### config.mk
export PLATFORM = asap7
export DESIGN_NAME = psg_write_seq
export DESIGN_NICKNAME = d
export VERILOG_FILES = /design/src/rtl/psg_write_seq.sv
export SDC_FILE = /design/constraint.sdc
export NUM_CORES = 1
export LEC_CHECK = 0
export BUFFER_PORTS_ARGS = -buffer_cell BUFx2_ASAP7_75t_R
export CAP_MARGIN = 25
export CORE_ASPECT_RATIO = 1.4
export CORE_MARGIN = 0.5
export CORE_UTILIZATION = 38
export CORNER = TC
export DETAILED_ROUTE_END_ITERATION = 10
export GPL_ROUTABILITY_DRIVEN = 0
export PLACE_DENSITY = 0.57
export SLEW_MARGIN = 10
export SYNTH_ARGS = -nofsm -noshare
export SYNTH_HDL_FRONTEND = slang
export SYNTH_SLANG_ARGS = --single-unit
### constraint.sdc
# times in ps, capacitances in fF
create_clock -name CLK -period 580 [get_ports CLK]
set_input_delay 0 -clock CLK [delete_from_list [all_inputs] [get_ports CLK]]
set_output_delay 0 -clock CLK [all_outputs]
set_load 2 [all_outputs]
### src/rtl/psg_write_seq.sv
// Buffered host-to-PSG write sequencer: FIFO of command bytes replayed on the D/nCE/nWE bus with READY handshake.
// Build option PSG_MUTE_ON_RESET_EN: after reset, write volume-off to all four channels before serving the FIFO.
module psg_write_seq #(
   parameter int FIFO_DEPTH    = 8,
   parameter int STROBE_CYCLES = 16,
   parameter int TIMEOUT       = 255
) (
   input  logic                               CLK,
   input  logic                               RST,
   input  logic [7:0]                         wr_data,
   input  logic                               wr_valid,
   output logic                               wr_ready,
   output logic [7:0]                         D,
   output logic                               nCE,
   output logic                               nWE,
   input  logic                               READY,
   output logic                               busy,
   output logic [$clog2(FIFO_DEPTH+1)-1:0]    fifo_count,
   output logic                               timeout_err,
   input  logic                               clr_err
);

   // state     | meaning
   // S_IDLE    | bus released; pop next byte (init byte first, if pending) into D
   // S_SETUP   | nCE low, nWE high, D settling for one cycle
   // S_STROBE  | nCE and nWE low; wait for READY low and the minimum strobe width
   // S_RELEASE | nCE and nWE high, D held for one cycle
   // S_WAIT_RDY| wait for READY to return high before the next byte

   localparam int PTR_W  = (FIFO_DEPTH > 1) ? $clog2(FIFO_DEPTH) : 1;
   localparam int CNT_FW = $clog2(FIFO_DEPTH+1);
   localparam int CNT_MAX = (TIMEOUT > STROBE_CYCLES) ? TIMEOUT : STROBE_CYCLES;
   localparam int CNT_W  = $clog2(CNT_MAX+1);

   localparam logic [CNT_W-1:0]  TIMEOUT_C   = CNT_W'(TIMEOUT);
   localparam logic [CNT_W-1:0]  STROBE_LAST = CNT_W'(STROBE_CYCLES-1);
   localparam logic [CNT_W-1:0]  CNT_ONE     = CNT_W'(1);
   localparam logic [CNT_FW-1:0] DEPTH_C     = CNT_FW'(FIFO_DEPTH);
   localparam logic [CNT_FW-1:0] COUNT_ONE   = CNT_FW'(1);
   localparam logic [PTR_W-1:0]  PTR_ONE     = PTR_W'(1);

   typedef enum logic [2:0] {
      S_IDLE,
      S_SETUP,
      S_STROBE,
      S_RELEASE,
      S_WAIT_RDY
   } state_t;

   state_t              state_q, state_d;
   logic [CNT_W-1:0]    cnt_q, cnt_d;
   logic                seen_low_q, seen_low_d;
   logic                seen_now;
   logic [7:0]          dout_q, dout_d;
   logic                nce_q, nce_d;
   logic                nwe_q, nwe_d;
   logic                err_q, err_d;
   logic                err_set;
   logic                busy_q, busy_d;
   logic                wr_ready_q, wr_ready_d;

   logic [7:0]          mem_q [FIFO_DEPTH];
   logic [7:0]          mem_d [FIFO_DEPTH];
   logic [PTR_W-1:0]    wptr_q, wptr_d;
   logic [PTR_W-1:0]    rptr_q, rptr_d;
   logic [CNT_FW-1:0]   count_q, count_d;
   logic                push;
   logic                pop;

   logic                init_active;
   logic                init_pend_d;
   logic [7:0]          init_byte;

`ifdef PSG_MUTE_ON_RESET_EN
   // init_q walks 0..3 over the four channel volume-off latches; 4 means done
   logic [2:0]          init_q, init_d;

   assign init_active = (init_q != 3'd4);
   assign init_byte   = {1'b1, init_q[1:0], 5'h1F};

   always_comb begin
      init_d = init_q;
      if (state_q == S_IDLE && init_active) begin
         init_d = init_q + 3'd1;
      end
   end

   assign init_pend_d = (init_d != 3'd4);

   always_ff @(posedge CLK or posedge RST) begin
      if (RST) begin
         init_q <= '0;
      end else begin
         init_q <= init_d;
      end
   end
`else
   assign init_active = 1'b0;
   assign init_byte   = 8'h00;
   assign init_pend_d = 1'b0;
`endif

   always_comb begin
      state_d    = state_q;
      cnt_d      = cnt_q;
      seen_low_d = seen_low_q;
      seen_now   = seen_low_q | ~READY;
      dout_d     = dout_q;
      err_set    = 1'b0;
      pop        = 1'b0;

      case (state_q)
         S_IDLE: begin
            if (init_active) begin
               dout_d  = init_byte;
               state_d = S_SETUP;
            end else if (count_q != '0) begin
               dout_d  = mem_q[rptr_q];
               pop     = 1'b1;
               state_d = S_SETUP;
            end
         end
         S_SETUP: begin
            cnt_d      = '0;
            seen_low_d = 1'b0;
            state_d    = S_STROBE;
         end
         S_STROBE: begin
            seen_low_d = seen_now;
            if (seen_now && cnt_q >= STROBE_LAST) begin
               state_d = S_RELEASE;
            end else if (!seen_now && cnt_q >= TIMEOUT_C) begin
               // no acknowledge: the byte is abandoned, not retried
               err_set = 1'b1;
               state_d = S_RELEASE;
            end else if (cnt_q != '1) begin
               cnt_d = cnt_q + CNT_ONE;
            end
         end
         S_RELEASE: begin
            cnt_d   = '0;
            state_d = S_WAIT_RDY;
         end
         S_WAIT_RDY: begin
            if (READY) begin
               state_d = S_IDLE;
            end else if (cnt_q >= TIMEOUT_C) begin
               err_set = 1'b1;
               state_d = S_IDLE;
            end else begin
               cnt_d = cnt_q + CNT_ONE;
            end
         end
         default: begin
            state_d = S_IDLE;
         end
      endcase
   end

   // a push is judged against the registered count, so a full FIFO refuses it even on a pop cycle
   always_comb begin
      push   = wr_valid && wr_ready_q;
      mem_d  = mem_q;
      wptr_d = wptr_q;
      rptr_d = rptr_q;
      if (push) begin
         mem_d[wptr_q] = wr_data;
         wptr_d        = wptr_q + PTR_ONE;
      end
      if (pop) begin
         rptr_d = rptr_q + PTR_ONE;
      end
      case ({push, pop})
         2'b10:   count_d = count_q + COUNT_ONE;
         2'b01:   count_d = count_q - COUNT_ONE;
         default: count_d = count_q;
      endcase
   end

   always_comb begin
      wr_ready_d = (count_d != DEPTH_C);
      busy_d     = (state_d != S_IDLE) || (count_d != '0) || init_pend_d;
      nce_d      = !((state_d == S_SETUP) || (state_d == S_STROBE));
      nwe_d      = (state_d != S_STROBE);
      err_d      = err_q;
      if (err_set) begin
         err_d = 1'b1;
      end else if (clr_err) begin
         err_d = 1'b0;
      end
   end

   always_ff @(posedge CLK or posedge RST) begin
      if (RST) begin
         state_q    <= S_IDLE;
         cnt_q      <= '0;
         seen_low_q <= 1'b0;
         dout_q     <= 8'h00;
         nce_q      <= 1'b1;
         nwe_q      <= 1'b1;
         err_q      <= 1'b0;
         busy_q     <= 1'b0;
         wr_ready_q <= 1'b1;
         wptr_q     <= '0;
         rptr_q     <= '0;
         count_q    <= '0;
         for (int i = 0; i < FIFO_DEPTH; i++) begin
            mem_q[i] <= 8'h00;
         end
      end else begin
         state_q    <= state_d;
         cnt_q      <= cnt_d;
         seen_low_q <= seen_low_d;
         dout_q     <= dout_d;
         nce_q      <= nce_d;
         nwe_q      <= nwe_d;
         err_q      <= err_d;
         busy_q     <= busy_d;
         wr_ready_q <= wr_ready_d;
         wptr_q     <= wptr_d;
         rptr_q     <= rptr_d;
         count_q    <= count_d;
         mem_q      <= mem_d;
      end
   end

   assign D           = dout_q;
   assign nCE         = nce_q;
   assign nWE         = nwe_q;
   assign wr_ready    = wr_ready_q;
   assign busy        = busy_q;
   assign fifo_count  = count_q;
   assign timeout_err = err_q;

endmodule

==> results of run 1 <==
[power by group]
part,internal [mW],leakage [nW],switching (mW)
registers,0.334,18.4,0.0821
logic,0.290,34.7,0.251
clock network,0.0641,2.58,0.0625
total,0.688,55.6,0.396
[metal layers]
| layer | part of all wire | GRT usage | up-vias |
|---|---|---|---|
| M5 | 0.016 | 0.0212 | 0 |
| M6 | 0 | 0 | 0 |
| M4 | 0.061 | 0.0171 | 22 |
| M2 | 0.39 | 0.183 | 2924 |
| M7 | 0 | 0 | - |
| M1 | - | - | 1897 |
| M3 | 0.53 | 0.181 | 208 |
[flip-flops by register name, indices dropped and copies added (netlist names)]
signal / flops
busy: 1
state_q: 3
mem_q: 64
wptr_q: 3
wr_ready: 1
nWE: 1
seen_low_q: 1
cnt_q: 8
D: 8
timeout_err: 1
fifo_count: 4
rptr_q: 3
nCE: 1
[through the flow]
step,instance area [sq um],setup slack [ps]
global route,87.9,168
detailed placement,82.8,191
global placement,82.8,199
floorplan,79.3,199
finish,87.9,183
CTS,87.9,184
[synth_stat cells, drive strengths merged]
library cell	number	area, sq um
NAND2	104	9.10
DFFASRHQN	99	37.5
INV	67	2.96
OA21	66	6.74
OA211	32	3.73
BUF	30	2.43
OR3	24	2.10
AND3	17	1.49
AND2	15	1.37
AO21	13	1.14
XNOR2	13	2.08
OR4	7	0.714
NOR2	5	0.496
OR2	5	0.437
AND4	4	0.423
AO32	4	0.467
AOI21	3	0.350
OAI21	2	0.233
AO22	1	0.131
FA	1	0.204
NAND3	1	0.292
NOR3	1	0.160
OA22	1	0.146
OAI22	1	0.146
OR5	1	0.131
TIEHI	1	0.0437
[worst max-delay path, stage by stage, from the launching register on]
cell	delay, ps
DFFASRHQNx1	99
NAND3x2	33
NOR2x2	37
AND2x4	32
FAx1	33
NOR2x1	26
AO32x1	37
XNOR2x2	32
INVx2	8
OR5x2	51
[cells by family after synthesis]
group,count (synthesis),synth area share
and+or+nand+nor,184,0.223
xor gates and xnor gates,13,0.0278
DFF,99,0.500
adders and majority gates,1,0.00272
AOI/OAI and AO/OA,123,0.174
buffers and inverters,97,0.0719
other,1,0.000583
[worst paths after layout]
check                                         endpoint  slack, ps  depth (start not counted)
max in group asynchronous        mem_q[11]$_DFFE_PP0P_        425                          6
worst min register to register  seen_low_q$_DFFE_PP0P_         61                          1
worst min-delay path             wptr_q[0]$_DFFE_PP0P_          9                          4
worst max-delay path                    busy$_DFF_PP0_        183                          9
worst max register to register          busy$_DFF_PP0_        183                          9
min in group asynchronous         cnt_q[7]$_DFFE_PP0P_         14                          5
[timing repair]
action	CTS	global route
endpoints found under the setup margin	0	0
hold buffers	42	1
hold endpoints to repair	119	8
[area by class of cell]
cell class	instances	area (sq um)	area share
repair buffers	74	5.42	0.0617
clock buffers	16	2.04	0.0232
flip-flops and latches	99	37.5	0.427
tie cells	99	4.33	0.0492
well taps	122	3.56	0.0405
multi-input cells	321	32.1	0.365
inverters	67	2.99	0.0340
==> results.md, run 1 <==
- Leakage Power: 55.6 nW
- Buffers inserted during post-CTS setup optimization: 0
- Maximum clock path buffer count: 2
- Number of inserted diodes: 0
- Via count of the routed design: 5051
- Placed insts: 739
- Per-cell routed wire length: 1.82 um
- Die extent in x: 12.9 um
- Routed wl M3: 775 um
- CP Capture Type: flip-flop
- Signed area change from the synthesized netlist to the final layout: 17.2%
- Grt ovf: 0
- Clk slew on worst S/H paths: 26 ps
- Count of nets left with antenna violations after detail routing: 0
- DRT M2 WL: 563 um
- Share of the core filled with cells: 0.452
- Floorplan die area: 227 sq um
- Count of placed standard cells in the final layout, fillers left out: 798
- Global-route wire length before repair: 2350 um
- Via density per instance: 6.33
- Effective utilization at floorplan: 0.385
- Number of buffers inserted by port buffering: 29
- Cell area after technology mapping: 75.0 sq um
- Final worst path period share: 0.684
- Final-layout fill cell count: 1018
- Setup Crit Path Kind: reg2reg
- Final worst path period need: 397 ps
- Commonest non-fill, non-tap cell in the layout: NAND2x1
- Setup repair after global routing missed its margin: false
- H-tree depth: 3
- Hold WS: 8.51 ps
- Launching point of the worst reg2reg path: state_q[2]$_DFF_PP0_
- Outcome: completed
- HPWL after DPL: 938 um
- Synthesis-stage register bit count: 99
- Max-capacitance violation count: 0
- Worst-Margin Slew: 231 ps
- Data required time of the worst path: 640 ps
- # DRC: 0
- Layout cell share with drive strength beyond 1: 0.339
- Achievable Freq: 2.52 GHz
- Clock latency of the later-clocked register in the worst-skew pair: 67 ps
- Highest-count cells in the layout ignoring fill and taps: NAND2x1, DFFASRHQNx1, TIEHIx1
- Final-report setup violation count: 0
- Cell Rows: 61
- Final count of hold timing violations: 0
- Routed wire length: 1450 um
- Worst slew slack as a fraction of its limit: 0.278
- Path class of the lowest-slack min-delay path: in2reg
- Origin of the worst setup path: state_q[2]$_DFF_PP0_
- Worst clock skew: 4.26 ps
- TritonCTS clock tree: done
- GRT Resource Usage Total: 0.0827
- Drt first pass iters: 4
- Max rail drop VDD: 2810 uV
- Category of the worst setup path launch point: flip-flop
- Avg Inst Size Synth: 0.145 sq um
- Tot Pwr: 1.08 mW
- Vias in the first global route: 4799
- Post-synthesis cell count: 518
- Number of design-rule violations left by the first detailed-router iteration: 97
- Worst hold path startpoint: wr_valid
- Cell variety after synth: 33
- Die Y: 17.6 um
- Final Max Tran Viols: 0
- Pin count of the biggest net entering global routing: 67
- Synth warn: 1
- CP max FO: 13
- Arrival time at the worst endpoint: 457 ps
- # clock sinks: 99
- Net count of the finished layout: 685
- M4 layer wire length in the routed design: 89 um
- Core area: 195 sq um
- Power Dens Cells: 12300 nW/um^2
- Number of instances resized during post-cts repair: 0
- TNS Setup: 0 ps
- Sequential fraction of the synthesis area: 0.500
- Number of buffers inserted during clock tree synthesis: 9
- Boundary Pins: 30
- Clock Root Buffer: BUFx4
No activity file was read; power rests on OpenSTA's default activity.
==> run 2, diff against run 1 <==
==> constraint.sdc (replaced) <==
# times in ps, capacitances in fF
create_clock -name CLK -period 410 [get_ports CLK]
set_input_delay 0 -clock CLK [delete_from_list [all_inputs] [get_ports CLK]]
set_output_delay 0 -clock CLK [all_outputs]
set_load 2 [all_outputs]
==> results.md, run 2 (synthesis results as in run 1) <==
- Highest-count cells in the layout ignoring fill and taps: NAND2x1, DFFASRHQNx1, TIEHIx1
- Final count of hold timing violations: 0
- Signed area change from the synthesized netlist to the final layout: 17.3%
- Worst-Margin Slew: 184 ps
- Maximum clock path buffer count: 2
- Count of placed standard cells in the final layout, fillers left out: 802
- Boundary Pins: 30
- # DRC: 0
- Commonest non-fill, non-tap cell in the layout: NAND2x1
- M4 layer wire length in the routed design: 72 um
- H-tree depth: 3
- Routed wl M3: 789 um
- Final worst path period need: 358 ps
- Final-layout fill cell count: 1067
- Final worst path period share: 0.873
- Outcome: completed
- Routed wire length: 1470 um
- Via count of the routed design: 5117
- Top register by number of flip-flops: mem_q
- Data required time of the worst path: 472 ps
- TritonCTS clock tree: done
- Worst slew slack as a fraction of its limit: 0.425
- Clk slew on worst S/H paths: 27 ps
- Tot Pwr: 1.53 mW
- Die Y: 17.6 um
- Via density per instance: 6.38
- CP Capture Type: flip-flop
- Max-capacitance violation count: 0
- Final-report setup violation count: 0
- Count of nets left with antenna violations after detail routing: 0
- Reg2Reg Depth: 9
- TNS Setup: 0 ps
- Global-route wire length before repair: 2360 um
- Worst path setup slack after routing: 52.2 ps
- Per-cell routed wire length: 1.83 um
- Final Max Tran Viols: 0
- Path class of the lowest-slack min-delay path: in2reg
- Placed insts: 743
- Worst clock skew: 4.86 ps
- Worst hold path startpoint: READY
- CP max FO: 7
- # clock sinks: 99
- Number of hold buffers added after cts: 42
- Max rail drop VDD: 3770 uV
- Critical R2R Capture: busy$_DFF_PP0_
- Cell Rows: 61
- Vias in the first global route: 4798
- Launching point of the worst reg2reg path: state_q[1]$_DFF_PP0_
- Arrival time at the worst endpoint: 419 ps
- Effective utilization at floorplan: 0.385
- Setup repair after global routing missed its margin: false
- Achievable Freq: 2.79 GHz
- Number of inserted diodes: 0
- Destination of the worst hold path: state_q[2]$_DFF_PP0_
- Post-Layout Inst Area: 88.0 sq um
- R2r setup slk: 52 ps
- Post-placement cell area: 83.2 sq um
- Number of instances resized during post-cts repair: 0
- Pre-CTS setup slack: 58.2 ps
- Worst hold path cell count: 5
- DRT M2 WL: 580 um
- Clock Root Buffer: BUFx4
- Max FFs per register: 64
- Number of buffers inserted during clock tree synthesis: 9
- Number of design-rule violations left by the first detailed-router iteration: 84
- Leakage Power: 55.8 nW
- Clock latency of the later-clocked register in the worst-skew pair: 67 ps
- Buffers inserted during post-CTS setup optimization: 0
- Pin count of the biggest net entering global routing: 55
- Floorplan die area: 227 sq um
- Area taken by flip-flops and latches: 37.5 sq um
- Layout cell share with drive strength beyond 1: 0.343
- Category of the worst setup path launch point: flip-flop
- HPWL after DPL: 937 um
- Setup Crit Path Kind: reg2reg
- Multi-input gate area: 32.1 sq um
- Core area: 195 sq um
- Power Dens Cells: 17300 nW/um^2
- Grt ovf: 0
- Number of buffers inserted by port buffering: 29
- Die extent in x: 12.9 um
- Drt first pass iters: 2
- GRT Resource Usage Total: 0.0829
- Net count of the finished layout: 689
==> run 2: how the worst max path moves through the flow <==
stage	from	to	slack, ps	cells after the start
after CTS	state_q[1]$_DFF_PP0_	busy$_DFF_PP0_	53	9
final	state_q[1]$_DFF_PP0_	busy$_DFF_PP0_	52	9
after detailed placement	state_q[1]$_DFF_PP0_	busy$_DFF_PP0_	58	9
after floorplan	RST	nCE$_DFF_PP1_	29	1
after global placement	state_q[1]$_DFF_PP0_	busy$_DFF_PP0_	69	9
after global routing	state_q[1]$_DFF_PP0_	busy$_DFF_PP0_	42	9
==> run 2: critical path, stage by stage, from the launching register on <==
cell         delay, ps
DFFASRHQNx1         89
NAND3x2             37
NOR2x2              16
AND2x4              21
FAx1                35
NOR2x1              26
AO32x1              37
XNOR2x2             32
INVx2                8
OR5x2               51
==> run 2: final cells by class <==
cell class | count | area share
Timing Repair Buffer | 78 | 0.0662
Multi-Input combinational cell | 321 | 0.364
Clock buffer | 11 | 0.0147
Clock inverter | 5 | 0.00480
Tie cell | 99 | 0.0492
Sequential cell | 99 | 0.426
Tap cell | 122 | 0.0404
Inverter | 67 | 0.0340
==> run 2: layer usage <==
metal  part of all wire  vias up  GRT usage
M1                    -     1905          -
M6                    0        0          0
M2                 0.39     2986      0.189
M5                0.018        0     0.0247
M3                 0.54      204      0.178
M4                0.049       22     0.0126
M7                    0        -          0
==> run 2: power breakdown <==
group,internal [mW],total [mW],switching [mW]
Sequential,0.472,0.578,0.105
Clock,0.0638,0.162,0.0984
Combinational,0.416,0.787,0.371
==> run 2: per-stage QoR <==
step                hold WS, ps   util
floorplan                  10.6      -
global placement           28.5  0.427
detailed placement         28.1  0.427
CTS                       0.932  0.452
global route               1.33  0.452
finish                     5.38  0.452
